### config.mk
export PLATFORM = asap7
export DESIGN_NAME = mem_arbiter
export DESIGN_NICKNAME = d
export VERILOG_FILES = /design/src/rtl/mem_arbiter.sv
export SDC_FILE = /design/constraint.sdc
export NUM_CORES = 1
export LEC_CHECK = 0
export BUFFER_PORTS_ARGS = -buffer_cell BUFx3_ASAP7_75t_R
export CAP_MARGIN = 15
export CORE_ASPECT_RATIO = 0.9
export CORE_UTILIZATION = 40
export CORNER = WC
export DETAILED_ROUTE_END_ITERATION = 10
export GPL_TIMING_DRIVEN = 1
export PLACE_DENSITY_LB_ADDON = 0.15
export SLEW_MARGIN = 15
export SYNTH_ARGS = -nofsm -noshare
export SYNTH_HDL_FRONTEND = slang
export SYNTH_SLANG_ARGS = --single-unit
### constraint.sdc
# times in ps, capacitances in fF
create_clock -name clk_i -period 400 [get_ports clk_i]
set_input_delay 80 -clock clk_i [delete_from_list [all_inputs] [get_ports clk_i]]
set_output_delay 80 -clock clk_i [all_outputs]
set_load 3 [all_outputs]
### src/rtl/mem_arbiter.sv
`default_nettype none
// ============================================================================
// Module   : mem_arbiter
// Purpose  : Round-robin arbiter sharing one line-wide memory port between
//            the icache miss path and the dcache miss/writeback path.
// Revision : 1.0 - initial release
// ============================================================================
module mem_arbiter #(
    parameter int ADDR_W = 20,
    parameter int LINE_W = 128
) (
    input  logic              clk_i,
    input  logic              rsn_i,
    input  logic              ic_rqst_i,
    input  logic [ADDR_W-1:0] ic_addr_i,
    output logic              ic_data_ready_o,
    output logic [LINE_W-1:0] ic_data_o,
    output logic [ADDR_W-1:0] ic_addr_o,
    input  logic              dc_rqst_i,
    input  logic              dc_wr_i,
    input  logic [ADDR_W-1:0] dc_addr_i,
    input  logic [LINE_W-1:0] dc_wdata_i,
    output logic              dc_data_ready_o,
    output logic [LINE_W-1:0] dc_data_o,
    output logic [ADDR_W-1:0] dc_addr_o,
    output logic              mem_req_o,
    output logic              mem_we_o,
    output logic [ADDR_W-1:0] mem_addr_o,
    output logic [LINE_W-1:0] mem_wdata_o,
    input  logic [LINE_W-1:0] mem_rdata_i,
    input  logic              mem_ack_i,
    output logic              busy_o
);

    typedef enum logic [1:0] {
        IDLE = 2'd0,
        BUSY = 2'd1,
        RESP = 2'd2
    } state_t;

    localparam logic [ADDR_W-1:0] LINE_MASK = ~{{(ADDR_W-4){1'b0}}, 4'hF};

    state_t            state_q, state_d;
    logic              last_d_q, last_d_d;   // 1 = dcache held the previous grant
    logic              gnt_d_q, gnt_d_d;     // 1 = current transaction is the dcache's
    logic [ADDR_W-1:0] addr_q, addr_d;
    logic              we_q, we_d;
    logic [LINE_W-1:0] wdata_q, wdata_d;
    logic [LINE_W-1:0] ic_data_q, ic_data_d;
    logic [ADDR_W-1:0] ic_addr_q, ic_addr_d;
    logic [LINE_W-1:0] dc_data_q, dc_data_d;
    logic [ADDR_W-1:0] dc_addr_q, dc_addr_d;
    logic              pick_d;

    always_comb begin
        state_d   = state_q;
        last_d_d  = last_d_q;
        gnt_d_d   = gnt_d_q;
        addr_d    = addr_q;
        we_d      = we_q;
        wdata_d   = wdata_q;
        ic_data_d = ic_data_q;
        ic_addr_d = ic_addr_q;
        dc_data_d = dc_data_q;
        dc_addr_d = dc_addr_q;
        // dcache wins when alone, or on a conflict when icache went last
        pick_d    = dc_rqst_i && (!ic_rqst_i || !last_d_q);

        case (state_q)
            IDLE: begin
                if (ic_rqst_i || dc_rqst_i) begin
                    gnt_d_d  = pick_d;
                    last_d_d = pick_d;
                    addr_d   = (pick_d ? dc_addr_i : ic_addr_i) & LINE_MASK;
                    we_d     = pick_d && dc_wr_i;
                    wdata_d  = (pick_d && dc_wr_i) ? dc_wdata_i : '0;
                    state_d  = BUSY;
                end
            end
            BUSY: begin
                if (mem_ack_i) begin
                    if (gnt_d_q) begin
                        dc_addr_d = addr_q;
                        if (!we_q) begin
                            dc_data_d = mem_rdata_i;
                        end
                    end else begin
                        ic_addr_d = addr_q;
                        ic_data_d = mem_rdata_i;
                    end
                    state_d = RESP;
                end
            end
            RESP:    state_d = IDLE;
            default: state_d = IDLE;
        endcase
    end

    always_ff @(posedge clk_i or negedge rsn_i) begin
        if (!rsn_i) begin
            state_q   <= IDLE;
            last_d_q  <= 1'b1;
            gnt_d_q   <= 1'b0;
            addr_q    <= '0;
            we_q      <= 1'b0;
            wdata_q   <= '0;
            ic_data_q <= '0;
            ic_addr_q <= '0;
            dc_data_q <= '0;
            dc_addr_q <= '0;
        end else begin
            state_q   <= state_d;
            last_d_q  <= last_d_d;
            gnt_d_q   <= gnt_d_d;
            addr_q    <= addr_d;
            we_q      <= we_d;
            wdata_q   <= wdata_d;
            ic_data_q <= ic_data_d;
            ic_addr_q <= ic_addr_d;
            dc_data_q <= dc_data_d;
            dc_addr_q <= dc_addr_d;
        end
    end

    assign mem_req_o       = (state_q == BUSY);
    assign mem_we_o        = we_q;
    assign mem_addr_o      = addr_q;
    assign mem_wdata_o     = wdata_q;
    assign busy_o          = (state_q != IDLE);
    assign ic_data_ready_o = (state_q == RESP) && !gnt_d_q;
    assign dc_data_ready_o = (state_q == RESP) &&  gnt_d_q;
    assign ic_data_o       = ic_data_q;
    assign ic_addr_o       = ic_addr_q;
    assign dc_data_o       = dc_data_q;
    assign dc_addr_o       = dc_addr_q;

endmodule
`default_nettype wire
==> results of run 1 <==
[stage by stage]
step	instances	hold WS (ps)
floorplan	2205	37.2
CTS	3723	0.0303
global route	3796	0.00562
finish	3796	9.29
detailed placement	3140	94.5
global placement	3140	94.8
[Yosys cell counts, drive strengths merged, types with 2 or more instances]
library cell,instances,area (um2)
BUF,109,13.0
AO21,146,12.8
DFFASRHQN,437,166
OA22,16,2.33
OAI21,4,0.467
NAND2,161,14.1
AND2,146,12.8
AO22,128,18.4
AND3,4,0.350
OA21,162,16.5
OR4,2,0.204
INV,439,19.2
[cells by family (layout without fill, tap and decap cells)]
kind of cell	after synthesis	in the layout
other	2	449
and+or+nand+nor	315	315
buffers and inverters	548	1908
DFF	437	437
AOI/OAI and AO/OA	456	456
[area by class of cell]
cell class | instances | share of cell area, %
clock inverter | 6 | 0.126
tie | 449 | 4.58
clock buffer | 37 | 2.23
timing repair buffer | 1426 | 29.4
multi-input combinational | 771 | 19.0
tap | 231 | 1.57
sequential | 437 | 38.6
inverter | 439 | 4.49
[critical path, cell delays in order (launching register included)]
cell	delay, ps
DFFASRHQNx1	107
INVx1	31
BUFx2	33
BUFx3	22
AND4x2	57
BUFx6f	39
BUFx6f	30
BUFx12f	26
AND2x2	33
AO21x1	22
[worst max-delay path by stage]
| stage | start | end | slack (ps) | depth (start not counted) |
|---|---|---|---|---|
| final | state_q[0] | ic_data_o[72] | -49 | 9 |
| after global routing | state_q[0] | ic_data_o[60] | -59 | 9 |
| after CTS | state_q[0] | mem_req_o | -43 | 4 |
| after detailed placement | mem_ack_i | dc_data_o[101] | -3 | 7 |
| after global placement | mem_ack_i | dc_data_o[116] | 1 | 7 |
| after floorplan | state_q[1] | dc_data_o[5] | 15 | 7 |
[metal layers]
metal  up-vias  track usage (%)  part of all wire [%]
M6           0                0                     0
M4         460             5.78                    14
M2       12700             26.1                    33
M1        8484                -                     -
M7           -                0                     0
M3        1895             23.4                    47
M5           2             4.18                   6.0
[registers in the layout, indices dropped and copies added, names as in the netlist, 2 cells and up]
name,flops
dc_data_o,128
ic_data_o,128
mem_wdata_o,128
dc_addr_o,16
ic_addr_o,16
mem_addr_o,16
state_q,2
[power groups by stage]
stage | Clock [mW] | Combinational (mW) | Sequential (mW)
finish | 0.748 | 2.82 | 1.85
global route | 0.785 | 2.93 | 1.87
CTS | 0.755 | 2.67 | 1.83
detailed placement | 0 | 2.55 | 1.85
global placement | 0 | 2.54 | 1.85
floorplan | 0 | 1.63 | 1.82
[what timing repair did]
item | CTS | global route
hold buffers | 528 | 15
setup buffers | 9 | 30
cloned | 3 | 29
endpoints found under the setup margin | 17 | 434
pin swaps | 2 | 8
hold endpoints to repair | 454 | 13
==> run_results.csv, run 1 <==
group,metric,value,unit
sta,slew_headroom,55.7,%
sta,period_needed,449,ps
sta,rsz0062_at_grt,"yes",
clock_network,cts_sinks,437,
synthesis,synthFlopType,"DFFASRHQNx1",
route,wl,8560,um
synthesis,synth_xor_area_share,0,%
sta,clock_skew,12.8,ps
pwr,p_clk_share,13.8,%
synthesis,synthCells,1758,
sta,worst_pin_slew,142,ps
pwr,leakagePower,4930,nW
final_layout,fin_util,62.4,%
route,wire_per_inst,2.25,um
sta,drv_slew,0,
global_routing,grt_pass1_wl,12300,um
clock_network,cts_made_buffers,25,
global_routing,gr-total-overflow,0,
route,drc,0,
route,dr.pass1.iters,4,
floorplanning,core_area,687,um2
synthesis,avgSynthCellArea,0.157,um2
setup_path,worstSetupStartpointType,"flip-flop",
pwr,power.total,5.42,mW
pwr,switching_share,36.4,%
placed_design,gp_congestion,0.594,
global_routing,grt_pass1_vias,22000,
setup_path,r2r_cells,9,
pwr,combPwrFrac,52.1,%
floorplanning,fp-row-count,92,
worst_hold_path,hold-path-cell-count,3,
global_routing,track_usage,12.0,%
setup_path,rr_startpoint,"state_q[0]",
pwr,vdd_ir_drop_max,4100,uV
setup_path,rr_endpoint,"ic_data_o[72]",
sta,tns,-8596,ps
synthesis,ys.warnings.count,1,
final_layout,drive_gt1_share,55.0,%
sta,hold_violations,0,
synthesis,yosysUniqueCellTypes,22,
synthesis,yosys.area_share.adder,0,%
route,wl_m3,4030,um
sta,worst_slack,-48.8,ps
setup_path,arrival,547,ps
route,drt-m2-wl,2840,um
final_layout,fill_cells,3404,
run,max-cap-violations,0,
setup_path,r2r_setup_slack,-49,ps
final_layout,multi_input_area,81.4,um2
placed_design,placed_cell_area,362,um2
route,wl_m4,1180,um
floorplanning,dieHeight,26.9,um
pwr,p_switching,1.97,mW
synthesis,synth_compound_area_share,18.3,%
route,num_vias,23500,
pwr,power_density,12600,mW/mm2
sta,setup_viol,351,
pwr,power_frac_seq,34.1,%
placed_design,post-place-ws,-2.65,ps
setup_path,critical_path.max_fanout,16,
final_layout,final_nets,3851,
synthesis,synth_seq_area_share,60.0,%
status,violations,"setup timing",
worst_hold_path,holdPathEnd,"mem_addr_o[11]",
setup_path,worstPathRequired,498,ps
synthesis,synth_comb_area_leader,"compound AO/OA/AOI/OAI gates",
route,viasPerCell,6.19,
clock_network,clock-root-buffer,"BUFx8",
synthesis,synthesis.area,276,um2
clock_network,clock_path_buffers,3,
placed_design,io_buffers,730,
worst_hold_path,hp-start,"dc_addr_i[11]",
final_layout,layout_commonest_cell,"BUFx3",
global_routing,grt_max_degree,59,
floorplanning,die_width,29.7,um
floorplanning,io_pins,751,
final_layout,final_cell_area,429,um2
clock_network,clock_latency,136,ps
sta,min_period_over_period,112,%
final_layout,n_antenna_cell,0,
route,first_iter_violations,437,
worst_hold_path,hp-class,"input pin to flip-flop",
clock_network,htree_levels,1,
floorplanning,start_util,40.2,%
placed_design,place_hpwl,5970,um
setup_path,path_class,"flip-flop to flip-flop",
status,status,"finished with violations",
final_layout,regArea,166,um2
sta,max_freq,2230,MHz
clock_network,clk_pin_slew,24,ps
synthesis,synth_simple_gate_area_share,10.0,%
final_layout,layout_common_cells,"746 x BUFx3, 583 x BUFx2, 437 x DFFASRHQNx1, 437 x TIEHIx1, 435 x INVx1",
floorplanning,dieArea,800,um2
setup_path,end_kind,"flip-flop",
synthesis,ys_seq_elements,437,
clock_network,cts_tree,"done",
synthesis,async_flop_share,100,%
final_layout,syn_to_final_growth,55.3,%
pwr,p_int,3.44,mW
route,antenna_left,0,
(Power assumes the default switching activity.)
==> inputs of run 2 (changes only) <==
--- a/config.mk
+++ b/config.mk
@@ -13,6 +13,7 @@
 export DETAILED_ROUTE_END_ITERATION = 10
 export GPL_TIMING_DRIVEN = 1
 export PLACE_DENSITY_LB_ADDON = 0.15
+export RECOVER_POWER = 50
 export SLEW_MARGIN = 15
 export SYNTH_ARGS = -nofsm -noshare
 export SYNTH_HDL_FRONTEND = slang
==> run 2 against run 1 <==
Against the previous run: the flow finishes with violations (slew limit, setup timing); worst hold slack hardly changed; final cell count is the same; utilization down 0.10 points; routed wire length about the same; critical path type unchanged; largest cell class unchanged.
==> run_results.csv, run 2 (synthesized netlist as in run 1, its figures left out) <==
group,metric,value,unit
sta,slew_headroom,-34.6,%
placed_design,gp_congestion,0.594,
placed_design,post-place-ws,-2.65,ps
sta,drv_slew,59,
sta,whs,9.31,ps
route,num_vias,23600,
worst_hold_path,holdPathEnd,"mem_addr_o[11]",
setup_path,crit_path_top_delay_cell,"DFFASRHQNx1",
final_layout,final_nets,3851,
global_routing,m2_usage,26.1,%
route,wl,8550,um
pwr,switching_share,36.4,%
sta,hold_violations,0,
pwr,p_switching,1.97,mW
placed_design,io_buffers,730,
setup_path,path_common_cell,"BUFx6f",
global_routing,grt_pass1_wl,12300,um
clock_network,cts_tree,"done",
worst_hold_path,hp-class,"input pin to flip-flop",
route,first_iter_violations,376,
setup_path,end_kind,"flip-flop",
final_layout,syn_to_final_growth,55.1,%
route,antenna_left,0,
clock_network,cts_made_buffers,25,
final_layout,drive_gt1_share,55.0,%
pwr,p_int,3.44,mW
route,viasPerCell,6.21,
sta,min_period_over_period,112,%
pwr,leakagePower,4910,nW
pwr,power_frac_seq,34.1,%
status,violations,"slew limit, setup timing",
global_routing,track_usage,12.0,%
setup_path,r2r_cells,9,
setup_path,cp_num_buf_inv,6,
status,status,"finished with violations",
setup_path,r2r_setup_slack,-49,ps
floorplanning,fp-row-count,92,
floorplanning,io_pins,751,
route,wire_per_inst,2.25,um
global_routing,grt_pass1_vias,22000,
global_routing,gr-total-overflow,0,
pwr,combPwrFrac,52.1,%
global_routing,grt_use_m3,23.4,%
global_routing,gr-max-usage-layer,"M2",
run,max-cap-violations,0,
floorplanning,core_area,687,um2
clock_network,clock_path_buffers,3,
final_layout,layout_commonest_cell,"BUFx3",
worst_hold_path,hold-path-cell-count,3,
sta,period_needed,449,ps
route,drc,0,
floorplanning,dieArea,800,um2
floorplanning,dieHeight,26.9,um
final_layout,layout_common_cells,"743 x BUFx3, 597 x BUFx2, 437 x DFFASRHQNx1, 437 x TIEHIx1, 435 x INVx1",
sta,clock_skew,12.7,ps
setup_path,crit_start,"state_q[0]",
global_routing,grt_util_m4,5.78,%
sta,max_freq,2230,MHz
pwr,power.total,5.41,mW
setup_path,path_class,"flip-flop to flip-flop",
setup_path,rr_endpoint,"ic_data_o[72]",
placed_design,place_hpwl,5970,um
clock_network,cts_sinks,437,
sta,rsz0062_at_grt,"yes",
final_layout,n_antenna_cell,0,
pwr,vdd_ir_drop_max,4100,uV
worst_hold_path,hp-start,"dc_addr_i[11]",
sta,worst_slack,-48.8,ps
clock_network,clock_latency,136,ps
final_layout,fill_cells,3414,
sta,setup_viol,352,
setup_path,worstPathRequired,498,ps
setup_path,slowest_delay,107,ps
floorplanning,start_util,40.2,%
setup_path,cpLargestDelayFamily,"buffers and inverters",
setup_path,rr_startpoint,"state_q[0]",
global_routing,grt_max_degree,59,
floorplanning,die_width,29.7,um
clock_network,clk_pin_slew,24,ps
setup_path,critical_path.max_fanout,16,
clock_network,htree_levels,1,
setup_path,arrival,546,ps
setup_path,cp_cell_sequence,"INVx1, BUFx2, BUFx3, AND4x2, BUFx6f, BUFx6f, BUFx12f, AND2x2, AO21x1",
setup_path,worstSetupStartpointType,"flip-flop",
pwr,power_density,12600,mW/mm2
route,dr.pass1.iters,4,
pwr,p_clk_share,13.8,%
sta,worst_pin_slew,431,ps
clock_network,clock-root-buffer,"BUFx8",
run 2: area by class of cell:
class	count	area (um2)	share of cell area, %
Sequential cell	437	166	38.7
Clock buffer	37	9.55	2.23
Clock inverter	6	0.539	0.126
Timing Repair Buffer	1426	125	29.3
Tap cell	231	6.74	1.57
Tie cell	449	19.6	4.59
Multi-Input combinational cell	771	81.4	19.0
Inverter	439	19.3	4.50
run 2: metal layers:
| layer | vias to the layer above | wire length (um) |
|---|---|---|
| M1 | 8484 | - |
| M2 | 12700 | 2830 |
| M3 | 1893 | 4030 |
| M4 | 460 | 1180 |
| M5 | 2 | 512 |
| M6 | 0 | 0 |
| M7 | - | 0 |
run 2: worst reg2reg max path, stage by stage, from the launching register on:
cell         delay (ps)
DFFASRHQNx1         107
INVx1                31
BUFx2                33
BUFx3                22
AND4x2               57
BUFx6f               40
BUFx6f               34
BUFx12f              26
AND2x2               38
AO21x1               22
run 2: worst max path at each step:
stage | end | slack (ps) | cells after the start
6_report | ic_data_o[72] | -49 | 9
3_5_place_dp | dc_data_o[101] | -3 | 7
3_3_place_gp | dc_data_o[116] | 1 | 7
2_1_floorplan | dc_data_o[5] | 15 | 7
5_1_grt | ic_data_o[60] | -59 | 9
4_1_cts | mem_req_o | -43 | 4
run 2: timing repair:
item | in CTS | in global routing
endpoints found under the hold margin | 454 | 13
setup buffers | 9 | 30
gates cloned | 3 | 29
pin swaps | 2 | 8
hold buffers | 528 | 15
setup endpoints to repair | 17 | 434
run 2: through the flow:
stage / setup TNS, ps / area [um2] / instances / util (%)
2_1_floorplan: 0 / 296 / 2205 / -
3_3_place_gp: 0 / 362 / 3140 / 52.8
3_5_place_dp: -3.06 / 362 / 3140 / 52.8
4_1_cts: -4688 / 414 / 3723 / 60.2
5_1_grt: -11942 / 428 / 3796 / 62.3
6_report: -8560 / 428 / 3796 / 62.3
run 2: power groups by stage:
stage          Combinational [mW]  Sequential (mW)  Clock, mW
6_report                     2.82             1.85      0.747
5_1_grt                      2.93             1.87      0.785
4_1_cts                      2.67             1.83      0.755
3_5_place_dp                 2.55             1.85          0
3_3_place_gp                 2.54             1.85          0
2_1_floorplan                1.63             1.82          0
